[src/rtl/lcd_responder_pkg.sv]
// Shared types and constants for the HD44780-style LCD responder.
// Holds bus codes, FSM states, command classes and the DDRAM write-port payload.
package lcd_responder_pkg;

    localparam int unsigned DDRAM_DEPTH = 32;
    localparam int unsigned ADDR_W      = 5;
    localparam int unsigned DATA_W      = 8;

    localparam logic [DATA_W-1:0] BLANK_CHAR = 8'h20;

    // {RS, RW} bus codes
    localparam logic [1:0] CTRL_CMD_WR  = 2'b00;
    localparam logic [1:0] CTRL_STAT_RD = 2'b01;
    localparam logic [1:0] CTRL_DATA_WR = 2'b10;
    localparam logic [1:0] CTRL_DATA_RD = 2'b11;

    typedef enum logic [1:0] {
        ST_IDLE  = 2'd0,
        ST_BUSY  = 2'd1,
        ST_CLEAR = 2'd2
    } lcd_state_e;

    typedef enum logic [2:0] {
        CMD_NONE    = 3'd0,
        CMD_CLEAR   = 3'd1,
        CMD_HOME    = 3'd2,
        CMD_ENTRY   = 3'd3,
        CMD_DISPLAY = 3'd4,
        CMD_NOP     = 3'd5,
        CMD_CGRAM   = 3'd6,
        CMD_DDRAM   = 3'd7
    } lcd_cmd_e;

    typedef struct packed {
        logic              we;
        logic [ADDR_W-1:0] addr;
        logic [DATA_W-1:0] data;
    } ddram_wr_t;

    // Command class is selected by the highest set bit of the command byte.
    function automatic lcd_cmd_e decode_cmd(input logic [DATA_W-1:0] d);
        if (d[7])             return CMD_DDRAM;
        else if (d[6])        return CMD_CGRAM;
        else if (d[5] | d[4]) return CMD_NOP;
        else if (d[3])        return CMD_DISPLAY;
        else if (d[2])        return CMD_ENTRY;
        else if (d[1])        return CMD_HOME;
        else if (d[0])        return CMD_CLEAR;
        else                  return CMD_NONE;
    endfunction

    function automatic logic [ADDR_W-1:0] step_addr(input logic [ADDR_W-1:0] a, input logic inc);
        return inc ? a + ADDR_W'(1) : a - ADDR_W'(1);
    endfunction

endpackage

[src/rtl/lcd_ddram.sv]
// 32x8 display data RAM: one synchronous write port, two asynchronous read ports.
// Contents are deliberately not reset; the controller's clear sequence initialises them.
module lcd_ddram
    import lcd_responder_pkg::*;
(
    input  logic              clk,
    input  ddram_wr_t         wr_i,
    input  logic [ADDR_W-1:0] rd_addr_i,
    output logic [DATA_W-1:0] rd_data_o,
    input  logic [ADDR_W-1:0] view_addr_i,
    output logic [DATA_W-1:0] view_data_o
);

    logic [DATA_W-1:0] mem_q [DDRAM_DEPTH];

    always_ff @(posedge clk) begin
        if (wr_i.we) mem_q[wr_i.addr] <= wr_i.data;
    end

    assign rd_data_o   = mem_q[rd_addr_i];
    assign view_data_o = mem_q[view_addr_i];

endmodule

[src/rtl/lcd_responder.sv]
// Receiving end of the 8-bit LCD bus: decodes writes on enable falling edges, tracks busy
// timing, keeps the cursor/flag registers and answers status/data reads.
module lcd_responder
    import lcd_responder_pkg::*;
#(
    parameter int unsigned CMD_CYCLES   = 37,
    parameter int unsigned CLEAR_CYCLES = 1520
) (
    input  logic              clk,
    input  logic              rst_n,
    input  logic [DATA_W-1:0] lcd_data,
    input  logic [1:0]        lcd_ctrl,
    input  logic              lcd_enable,
    output logic [DATA_W-1:0] lcd_rdata,
    output logic              busy,
    output logic              char_valid,
    output logic [DATA_W-1:0] char_out,
    output logic              overrun,
    input  logic [ADDR_W-1:0] view_addr,
    output logic [DATA_W-1:0] view_char,
    output logic              display_on
);

    localparam int unsigned CNT_MAX = (CLEAR_CYCLES > CMD_CYCLES) ? CLEAR_CYCLES : CMD_CYCLES;
    localparam int unsigned CNT_W   = $clog2(CNT_MAX);
    localparam logic [CNT_W-1:0] CMD_LOAD   = CNT_W'(CMD_CYCLES - 1);
    localparam logic [CNT_W-1:0] CLEAR_LOAD = CNT_W'(CLEAR_CYCLES - 1);

    lcd_state_e        state_q;
    logic [CNT_W-1:0]  cnt_q;
    logic [ADDR_W-1:0] addr_q;
    logic              incr_q;
    logic              en_q;
    logic [DATA_W-1:0] rdata_q;
    logic              char_valid_q;
    logic [DATA_W-1:0] char_out_q;
    logic              overrun_q;
    logic              display_on_q;

    logic              fall_c;
    logic              rise_c;
    logic              idle_c;
    logic              wr_ok_c;
    logic              data_wr_c;
    logic              cmd_wr_c;
    logic              clear_fill_c;
    lcd_cmd_e          cmd_c;
    logic [DATA_W-1:0] rd_char_c;
    ddram_wr_t         ddram_wr_c;

    assign fall_c       = en_q & ~lcd_enable;
    assign rise_c       = ~en_q & lcd_enable;
    assign idle_c       = (state_q == ST_IDLE);
    assign wr_ok_c      = fall_c & ~lcd_ctrl[0] & idle_c;
    assign data_wr_c    = wr_ok_c & (lcd_ctrl == CTRL_DATA_WR);
    assign cmd_wr_c     = wr_ok_c & (lcd_ctrl == CTRL_CMD_WR);
    assign clear_fill_c = (state_q == ST_CLEAR) && (cnt_q < CNT_W'(DDRAM_DEPTH));
    assign cmd_c        = decode_cmd(lcd_data);

    // Blank fill during CLEAR and bus data writes never overlap: data writes need IDLE.
    always_comb begin
        ddram_wr_c = '0;
        if (clear_fill_c) begin
            ddram_wr_c.we   = 1'b1;
            ddram_wr_c.addr = cnt_q[ADDR_W-1:0];
            ddram_wr_c.data = BLANK_CHAR;
        end else if (data_wr_c) begin
            ddram_wr_c.we   = 1'b1;
            ddram_wr_c.addr = addr_q;
            ddram_wr_c.data = lcd_data;
        end
    end

    lcd_ddram u_ddram (
        .clk         (clk),
        .wr_i        (ddram_wr_c),
        .rd_addr_i   (addr_q),
        .rd_data_o   (rd_char_c),
        .view_addr_i (view_addr),
        .view_data_o (view_char)
    );

    always_ff @(posedge clk or negedge rst_n) begin
        if (!rst_n) begin
            state_q      <= ST_CLEAR;
            cnt_q        <= CLEAR_LOAD;
            addr_q       <= '0;
            incr_q       <= 1'b1;
            en_q         <= 1'b0;
            rdata_q      <= '0;
            char_valid_q <= 1'b0;
            char_out_q   <= '0;
            overrun_q    <= 1'b0;
            display_on_q <= 1'b0;
        end else begin
            en_q         <= lcd_enable;
            char_valid_q <= 1'b0;

            if (!idle_c) begin
                if (cnt_q == '0) state_q <= ST_IDLE;
                else             cnt_q   <= cnt_q - CNT_W'(1);
            end

            // Writes landing while busy (including the final busy cycle) are dropped.
            if (fall_c && !lcd_ctrl[0] && !idle_c) overrun_q <= 1'b1;

            if (data_wr_c) begin
                char_out_q   <= lcd_data;
                char_valid_q <= 1'b1;
                addr_q       <= step_addr(addr_q, incr_q);
                state_q      <= ST_BUSY;
                cnt_q        <= CMD_LOAD;
            end

            if (cmd_wr_c) begin
                unique case (cmd_c)
                    CMD_DDRAM: begin
                        addr_q  <= {lcd_data[6], lcd_data[3:0]};
                        state_q <= ST_BUSY;
                        cnt_q   <= CMD_LOAD;
                    end
                    CMD_CGRAM, CMD_NOP: begin
                        state_q <= ST_BUSY;
                        cnt_q   <= CMD_LOAD;
                    end
                    CMD_DISPLAY: begin
                        display_on_q <= lcd_data[2];
                        state_q      <= ST_BUSY;
                        cnt_q        <= CMD_LOAD;
                    end
                    CMD_ENTRY: begin
                        incr_q  <= lcd_data[1];
                        state_q <= ST_BUSY;
                        cnt_q   <= CMD_LOAD;
                    end
                    CMD_HOME: begin
                        addr_q  <= '0;
                        state_q <= ST_BUSY;
                        cnt_q   <= CLEAR_LOAD;
                    end
                    CMD_CLEAR: begin
                        addr_q  <= '0;
                        incr_q  <= 1'b1;
                        state_q <= ST_CLEAR;
                        cnt_q   <= CLEAR_LOAD;
                    end
                    default: ;
                endcase
            end

            // Reads are serviced regardless of busy; a data read advances the cursor on its fall.
            if (rise_c && lcd_ctrl[0]) begin
                rdata_q <= lcd_ctrl[1] ? rd_char_c : {~idle_c, 2'b00, addr_q};
            end
            if (fall_c && (lcd_ctrl == CTRL_DATA_RD)) addr_q <= step_addr(addr_q, incr_q);
        end
    end

    assign lcd_rdata  = rdata_q;
    assign busy       = (state_q != ST_IDLE);
    assign char_valid = char_valid_q;
    assign char_out   = char_out_q;
    assign overrun    = overrun_q;
    assign display_on = display_on_q;

endmodule

[config.mk]
export PLATFORM = asap7
export DESIGN_NAME = lcd_responder
export DESIGN_NICKNAME = d
export VERILOG_FILES = /design/src/rtl/lcd_responder_pkg.sv /design/src/rtl/lcd_ddram.sv /design/src/rtl/lcd_responder.sv
export SDC_FILE = /design/constraint.sdc
export NUM_CORES = 1
export LEC_CHECK = 0
export ABC_AREA = 0
export BUFFER_PORTS_ARGS = -buffer_cell BUFx2_ASAP7_75t_R
export CAP_MARGIN = 10
export CORE_MARGIN = 1
export CORE_UTILIZATION = 60
export CORNER = TC
export DETAILED_ROUTE_END_ITERATION = 6
export GPL_TIMING_DRIVEN = 0
export PLACE_DENSITY = 0.77
export SLEW_MARGIN = 10
export SYNTH_ARGS = -nofsm -noshare
export SYNTH_HDL_FRONTEND = slang
export SYNTH_SLANG_ARGS = --single-unit
[constraint.sdc]
# times in ps, capacitances in fF
create_clock -name clk -period 830 [get_ports clk]
set_input_delay 41.5 -clock clk [delete_from_list [all_inputs] [get_ports clk]]
set_output_delay 41.5 -clock clk [all_outputs]
set_load 2 [all_outputs]
==> metrics.md, run 1 <==
| Metric | Value |
|---|---|
| Status | `complete, no violations` |
| Max incr delay on CP | `60 ps` |
| CTS Buf Count | `37` |
| Critical Path AT | `~530 ps` |
| Rel. slew slack | `55.12%` |
| Unrepaired setup endpoints after global routing | `false` |
| Largest net degree at the start of global routing | `22` |
| Avg Cell Area, Syn | `0.1215 µm²` |
| Crit path buf inv count | `4` |
| Buffers on Ports | `39` |
| Number of cells after detailed placement | `~2,300` |
| Vias | `between 20,000 and 25,000` |
| Die X | `22.68 µm` |
| Total power divided by cell area | `5344 mW/mm²` |
| Tmin final | `439.3 ps` |
| HP Class | `input port to flop` |
| Worst-Margin Slew | `143.6 ps` |
| Worst R2R End | `u_ddram.mem_q[21][5]` |
| Clock buffer depth | `3` |
| Area Growth Syn to Fin | `7.804%` |
| R2R Path Start | `addr_q[4]` |
| R2R cell count | `9` |
| Routed wire per std cell | `between 3 and 4 µm` |
| Main synth FF type | `DFFHQNx1` |
| M3 WL | `3928 µm` |
| Post-Syn Instances | `around 2,100` |
| CTS root buf | `BUFx4` |
| Synth async-reset ratio | `13.22%` |
| Final Setup Violations | `0` |
| Post-CTS Resized | `0` |
| Yosys cell types | `51` |
| Residual DRC | `0` |
| Flops & latches, synth | `295` |
| Final worst path period share | `52.92%` |
| First-pass detailed-route iteration total | `4` |
| Worst setup EP type | `flop` |
| Initial Utilization | `60.60%` |
| CTS tree | `done` |
| Synth Warn # | `1` |
| First-pass GRT wire length | `12,300 µm` |
| Tot GR Track Use | `20.74%` |
| Die ar. | `between 500 and 600 µm²` |
| P_leak | `259.6 nW` |
| CP max FO | `10` |
| CP required | `~920 ps` |
| Final instance area | `approximately 280 µm²` |
| R2r setup slk | `391 ps` |
| Hold Vio Cnt, Final | `0` |
| Startpoint types | `flop` |
| Cell Area, Synth | `256.5 µm²` |
| Crit-path cells | `BUFx3 > INVx1 > AND4x1 > NOR2x1 > OR5x1 > BUFx3 > BUFx2 > NAND2x1 > OA21x2` |
| Final slew viol count | `0` |
| Worst path depth | `9` |
| Routability-driven placement congestion ratio | `around 0.73` |
| Final non-filler cell total | `2,426` |
| Ant diodes | `0` |
| Critical Path Sink | `u_ddram.mem_q[21][5]` |
| Detail Route Antenna Nets | `0` |
| Routed M4 length | `1895 µm` |
| Worst-skew pair later-pin latency | `105 ps` |
| Origin of the worst setup path | `addr_q[4]` |
| Fmax | `approximately 2.3 GHz` |
| Vias in the first global route | `~19,000` |
| Placed standard-cell area | `265.5 µm²` |
| DP Wirelength | `around 6600 µm` |
| Reg clk slew, reported paths | `between 15 and 20 ps` |
| CTS sink cnt | `295` |
| Clock skew | `8.199 ps` |
| Slowest-stage cell, CP | `INVx1` |
| Top delay family on crit path | `simple AND/OR/NAND/NOR gates` |
| Initial drt markers | `641` |
| Max-cap viol count | `0` |
| Setup tns final | `0 ps` |
| Sequential area share after synthesis | `34.86%` |
| M2 WL | `2609 µm` |
| I/O pin total | `between 40 and 50` |
| Via density | `9.359` |
| Type of the worst setup path | `flop to flop` |
| Row count | `between 70 and 80` |
| Die H | `22.68 µm` |
| Critical path's most frequent cell | `BUFx3` |
| Final #Nets | `2,266` |
| Core Area | `423.3 µm²` |
| GRT Residual Overflow | `0` |
| Share of cells above drive strength 1 | `34.39%` |
| Worst vdd ir | `0.002493 V` |
| H-tree levels | `2` |
| Final wirelength | `9079 µm` |
==> cells by family after synthesis <==
kind of cell | Yosys count | synth area share, %
simple gates | 743 | 26.07
xor+xnor | 13 | 0.8128
flops | 295 | 34.86
buf+inv | 394 | 9.668
other cells | 1 | 0.01705
fa+ha+maj | 1 | 0.07957
compound gates | 664 | 28.49
==> cells in the mapped netlist, types with 4 or more instances <==
cell,instances,area (µm²)
AO221x1,24,3.499
NOR2x1,114,9.973
OR2x2,23,2.012
INVx1,201,8.792
OA21x2,153,15.62
AND4x1,18,1.837
OR4x1,19,1.939
AOI22x1,4,0.5832
AOI221x1,6,1.225
OA221x2,4,0.9331
OAI21x1,15,1.750
XNOR2x2,12,1.925
OA211x2,204,23.79
AOI21x1,36,4.199
OAI22x1,7,1.021
AO21x1,182,15.92
AND2x2,45,3.937
AO32x1,6,0.6998
DFFASRHQNx1,39,14.78
AO222x2,4,0.6998
BUFx6f,16,2.333
DFFHQNx1,256,74.65
OR5x1,14,1.633
AND3x1,82,7.173
BUFx2,137,9.987
NAND2x1,303,26.51
BUFx3,35,3.062
OR3x1,109,9.535
AND5x1,4,0.4666
AO22x1,7,0.9185
==> timing repair <==
action	4_1_cts	5_1_grt
endpoints found under the hold margin	40	0
hold buffers	20	0
setup buffers	0	0
==> area by class of cell <==
type                       instances  area, µm²
inverter                         203      8.923
timing repair buffer              59      4.301
clock inverter                     5     0.3645
tap                              152      4.432
sequential                       295      89.43
buffer                           191      15.88
clock buffer                      61      9.258
multi-input combinational       1421      142.2
tie                               39      1.706
fill                            2299      146.7
==> sequential cells by signal, indices dropped and copies added, names as in the netlist, 2 cells and up <==
| signal | count |
|---|---|
| lcd_rdata | 8 |
| char_out | 8 |
| cnt_q | 11 |
| state_q | 2 |
| addr_q | 5 |
| u_ddram.mem_q | 256 |
==> power breakdown <==
group	switching, mW	internal, mW
Sequential	0.0253	0.461
Clock	0.162	0.210
Combinational	0.355	0.264
==> worst min-delay path by stage <==
| stage | startpoint | to | slack (ps) | depth (start not counted) |
|---|---|---|---|---|
| 3_3_place_gp | lcd_enable | en_q | 50 | 1 |
| 2_1_floorplan | rst_n | cnt_q[0] | 15 | 0 |
| 3_5_place_dp | lcd_enable | en_q | 50 | 1 |
| 5_1_grt | lcd_data[1] | state_q[1] | 0.6 | 4 |
| 4_1_cts | lcd_data[0] | addr_q[0] | 2 | 4 |
| 6_report | lcd_data[0] | addr_q[0] | 6 | 4 |
==> layer usage <==
metal  global-route usage (%)  vias to the layer above  share of wire, %
M6                     0.3651                        2              0.87
M1                          -                     7516                 -
M7                          0                        -             0.011
M2                      43.55                    11766                29
M3                      38.44                     2858                43
M5                      7.782                       49               6.2
M4                      12.63                      513                21
==> stage by stage <==
| stage | hold WS [ps] | util, % | worst slack (ps) | total power, mW |
|---|---|---|---|---|
| after floorplan | 14.83 | - | 454.1 | 0.9471 |
| after global placement | 50.15 | 62.71 | 414.4 | 1.085 |
| after detailed placement | 50.23 | 62.71 | 408.3 | 1.087 |
| after CTS | 2.107 | 65.33 | 408.9 | 1.447 |
| after global routing | 0.5828 | 65.33 | 397.1 | 1.488 |
| final | 5.859 | 65.33 | 390.7 | 1.478 |
==> worst min-delay path, delay by kind of cell <==
kind	cells	cell delay [ps]
buffers and inverters	2	39
AO/OA/AOI/OAI	2	41
==> cell usage in the layout, fill, tap and decap left out, types with 19 or more instances in the layout <==
cell type,synthesis,final
OR2x2,23,23
DFFHQNx1,256,256
OR4x1,19,19
BUFx8,0,34
INVx1,201,201
BUFx3,35,35
NAND2x1,303,303
DFFASRHQNx1,39,39
OR3x1,109,109
TIEHIx1,1,39
OA21x2,153,153
BUFx2,137,206
NOR2x1,114,114
AO221x1,24,24
OA211x2,204,204
AO21x1,182,182
AND3x1,82,82
AND2x2,45,45
AOI21x1,36,36
Note: power is estimated with default switching activity, not from simulation.
==> run 2: changes to the inputs <==
--- a/config.mk
+++ b/config.mk
@@ -9,7 +9,7 @@
 export BUFFER_PORTS_ARGS = -buffer_cell BUFx2_ASAP7_75t_R
 export CAP_MARGIN = 10
 export CORE_MARGIN = 1
-export CORE_UTILIZATION = 60
+export CORE_UTILIZATION = 57
 export CORNER = TC
 export DETAILED_ROUTE_END_ITERATION = 6
 export GPL_TIMING_DRIVEN = 0
==> constraint.sdc (replaced) <==
# times in ps, capacitances in fF
create_clock -name clk -period 390 [get_ports clk]
set_input_delay 19.5 -clock clk [delete_from_list [all_inputs] [get_ports clk]]
set_output_delay 19.5 -clock clk [all_outputs]
set_load 2 [all_outputs]
==> run 2 against run 1 <==
  * The run now ends with negative setup slack unresolved
  * Die area is 4.8% higher
  * Combinational power grew 120%
  * Via count decreased by 0.41%
  * Critical path type unchanged
  * Register-to-register slack got worse by 400 ps
  * Global-route usage shrank 0.82 points
  * Clock skew about the same
  * Fmax rose by 11%
  * Power is 110% higher
  * Sequential cell count unchanged
==> metrics.md, run 2 (same netlist as run 1, synthesis figures left out) <==
| Metric | Value |
|---|---|
| Critical Path AT | `473 ps (-54 ps)` |
| Routability-driven placement congestion ratio | `0.7427 (+2.4%)` |
| I/O pin total | `46 (unchanged)` |
| Type of the worst setup path | `flop to flop` |
| Die H | `23.21 µm (+2.4%)` |
| Initial drt markers | `754 (+18%)` |
| P_sw | `1.163 mW (+110%)` |
| P_leak | `272.6 nW (+5.0%)` |
| H-tree levels | `2 (unchanged)` |
| Tot GR Track Use | `19.92% (-0.82 points)` |
| Setup tns final | `-8.946 ps (-8.946 ps)` |
| Fillers | `2,357 (+2.5%)` |
| Total power divided by cell area | `11,130 mW/mm² (+110%)` |
| Reg clk slew, reported paths | `15 ps (about the same)` |
| Logic pwr share | `42.9% (+1.0 points)` |
| First-pass GRT wire length | `12,480 µm (+1.5%)` |
| Hold Vio Cnt, Final | `0 (unchanged)` |
| Clock power frac | `24.3% (-0.9 points)` |
| Final #Nets | `2,314 (+2.1%)` |
| Routed wire per std cell | `3.695 µm (-1.3%)` |
| Detail Route Antenna Nets | `0 (unchanged)` |
| Die ar. | `538.9 µm² (+4.8%)` |
| Worst setup EP type | `flop` |
| CP max FO | `10 (unchanged)` |
| Initial Utilization | `57.54% (-3.1 points)` |
| Rel. slew slack | `50.73% (-4.4 points)` |
| Row count | `78 (+2.6%)` |
| Ant diodes | `0 (unchanged)` |
| Hold slack | `7.446 ps (+1.587 ps)` |
| Fmax | `2.534 GHz (+11%)` |
| Status | `finished with violations` |
| Unrepaired setup endpoints after global routing | `true` |
| Largest regs | `u_ddram.mem_q (256), cnt_q (11)` |
| Seq pwr share | `32.7% (-0.2 points)` |
| Max FFs per register | `256 (unchanged)` |
| Clock skew | `8.221 ps (+0.02223 ps)` |
| Failing checks | `negative setup slack` |
| Area Growth Syn to Fin | `10.40%` |
| Startpoint types | `flop` |
| First-pass detailed-route iteration total | `5 (+1)` |
| Worst slack, placed | `-35.34 ps (-443.6 ps)` |
| CTS Buf Count | `38 (+2.7%)` |
| HP Class | `input port to flop` |
| Switching fraction of total power | `36.87% (+0.19 points)` |
| CTS tree | `done` |
| Setup WS post-layout | `-4.697 ps (-395.4 ps)` |
| Clock buffer depth | `3 (unchanged)` |
| Vias in the first global route | `19,085 (+1.2%)` |
| Tmin final | `394.7 ps (-44.56 ps)` |
| Final slew viol count | `0 (unchanged)` |
| Final wirelength | `9153 µm (+0.82%)` |
| Worst-Margin Slew | `157.7 ps (+14.04 ps)` |
| Residual DRC | `0 (unchanged)` |
| Via density | `9.128 (-2.5%)` |
| Largest net degree at the start of global routing | `29 (+32%)` |
| Buffers on Ports | `39 (unchanged)` |
| Final Setup Violations | `3 (+3)` |
| Vias | `22,611 (-0.41%)` |
| GRT Residual Overflow | `0 (unchanged)` |
| Share of cells above drive strength 1 | `36.71% (+2.3 points)` |
| CTS sink cnt | `295 (unchanged)` |
| Number of cells after detailed placement | `2,344 (+0.17%)` |
| Hold Crit Depth | `5 (+1)` |
| R2R cell count | `8 (-1)` |
| Final Total Pwr | `3.153 mW (+110%)` |
| Commonest non-fill, non-tap cell in the layout | `NAND2x1` |
| Max-cap viol count | `0 (unchanged)` |
| DP Wirelength | `6562 µm (-0.10%)` |
| Die X | `23.21 µm (+2.4%)` |
| Final worst path period share | `101.2% (+48 points)` |
| Most frequent cells in the layout | `NAND2x1 (301), DFFHQNx1 (256), BUFx2 (212)` |
| Worst vdd ir | `0.004406 V (+77%)` |
| Power Internal | `1.990 mW (+110%)` |
| CP required | `468 ps (-450 ps)` |
| Largest register by flop count | `u_ddram.mem_q` |
| Core Area | `445.8 µm² (+5.3%)` |
| Final non-filler cell total | `2,477 (+2.1%)` |
| CTS root buf | `BUFx4` |
| Worst-skew pair later-pin latency | `104 ps (about the same)` |
==> run 2: area by class of cell <==
cell class	count	area, µm²	area share [%]
multi-input combinational	1421	143.5	50.68
sequential	295	89.43	31.58
buffer	186	16.68	5.890
clock buffer	65	9.200	3.249
inverter	203	9.025	3.187
timing repair buffer	111	8.996	3.177
tap	156	4.549	1.606
tie	39	1.706	0.6024
clock inverter	1	0.07290	0.02574
==> run 2: power groups by stage <==
stage	combinational, mW	sequential, mW	clock, mW
final	1.35	1.03	0.767
after detailed placement	1.26	1.06	0
after CTS	1.29	1.03	0.759
after floorplan	0.965	1.05	0
after global routing	1.35	1.03	0.791
after global placement	1.26	1.06	0
==> run 2: metal layers <==
layer | vias up | global-route usage [%] | wire [µm]
M1 | 7610 | - | -
M2 | 11693 | 41.70 | 2569
M3 | 2734 | 37.72 | 4025
M4 | 506 | 10.04 | 1810
M5 | 66 | 8.336 | 642
M6 | 2 | 1.038 | 105
M7 | - | 0 | 0
==> run 2: path summary, 6_finish.rpt <==
path	startpoint	to	slack, ps
worst max-delay path	addr_q[1]	lcd_rdata[3]	-5
worst min-delay path	lcd_data[6]	addr_q[4]	7
worst max register to register	addr_q[1]	lcd_rdata[3]	-5
worst min register to register	u_ddram.mem_q[2][5]	u_ddram.mem_q[2][5]	59
max in group asynchronous	rst_n	lcd_rdata[6]	327
min in group asynchronous	rst_n	incr_q	10
==> run 2: timing repair <==
| action | in CTS | in global routing |
|---|---|---|
| setup endpoints to repair | 202 | 142 |
| resized for setup | 24 | 40 |
| pin swaps | 8 | 19 |
| hold endpoints to repair | 89 | 5 |
| hold buffers | 37 | 3 |
| setup buffers | 8 | 24 |
==> run 2: worst max-delay path, stage by stage (launching register included) <==
cell         delay, ps
DFFASRHQNx1         55
BUFx2               35
BUFx2               51
BUFx2               51
BUFx3               44
OA211x2             48
OAI22x1             18
AOI211x1            32
AOI221x1            23
==> run 2: stage by stage <==
step / utilization (%) / cell area [µm²]
6_report: 63.52 / 283.2
5_1_grt: 63.52 / 283.2
2_1_floorplan: - / 258.2
3_5_place_dp: 59.57 / 265.6
3_3_place_gp: 59.57 / 265.6
4_1_cts: 62.62 / 279.1
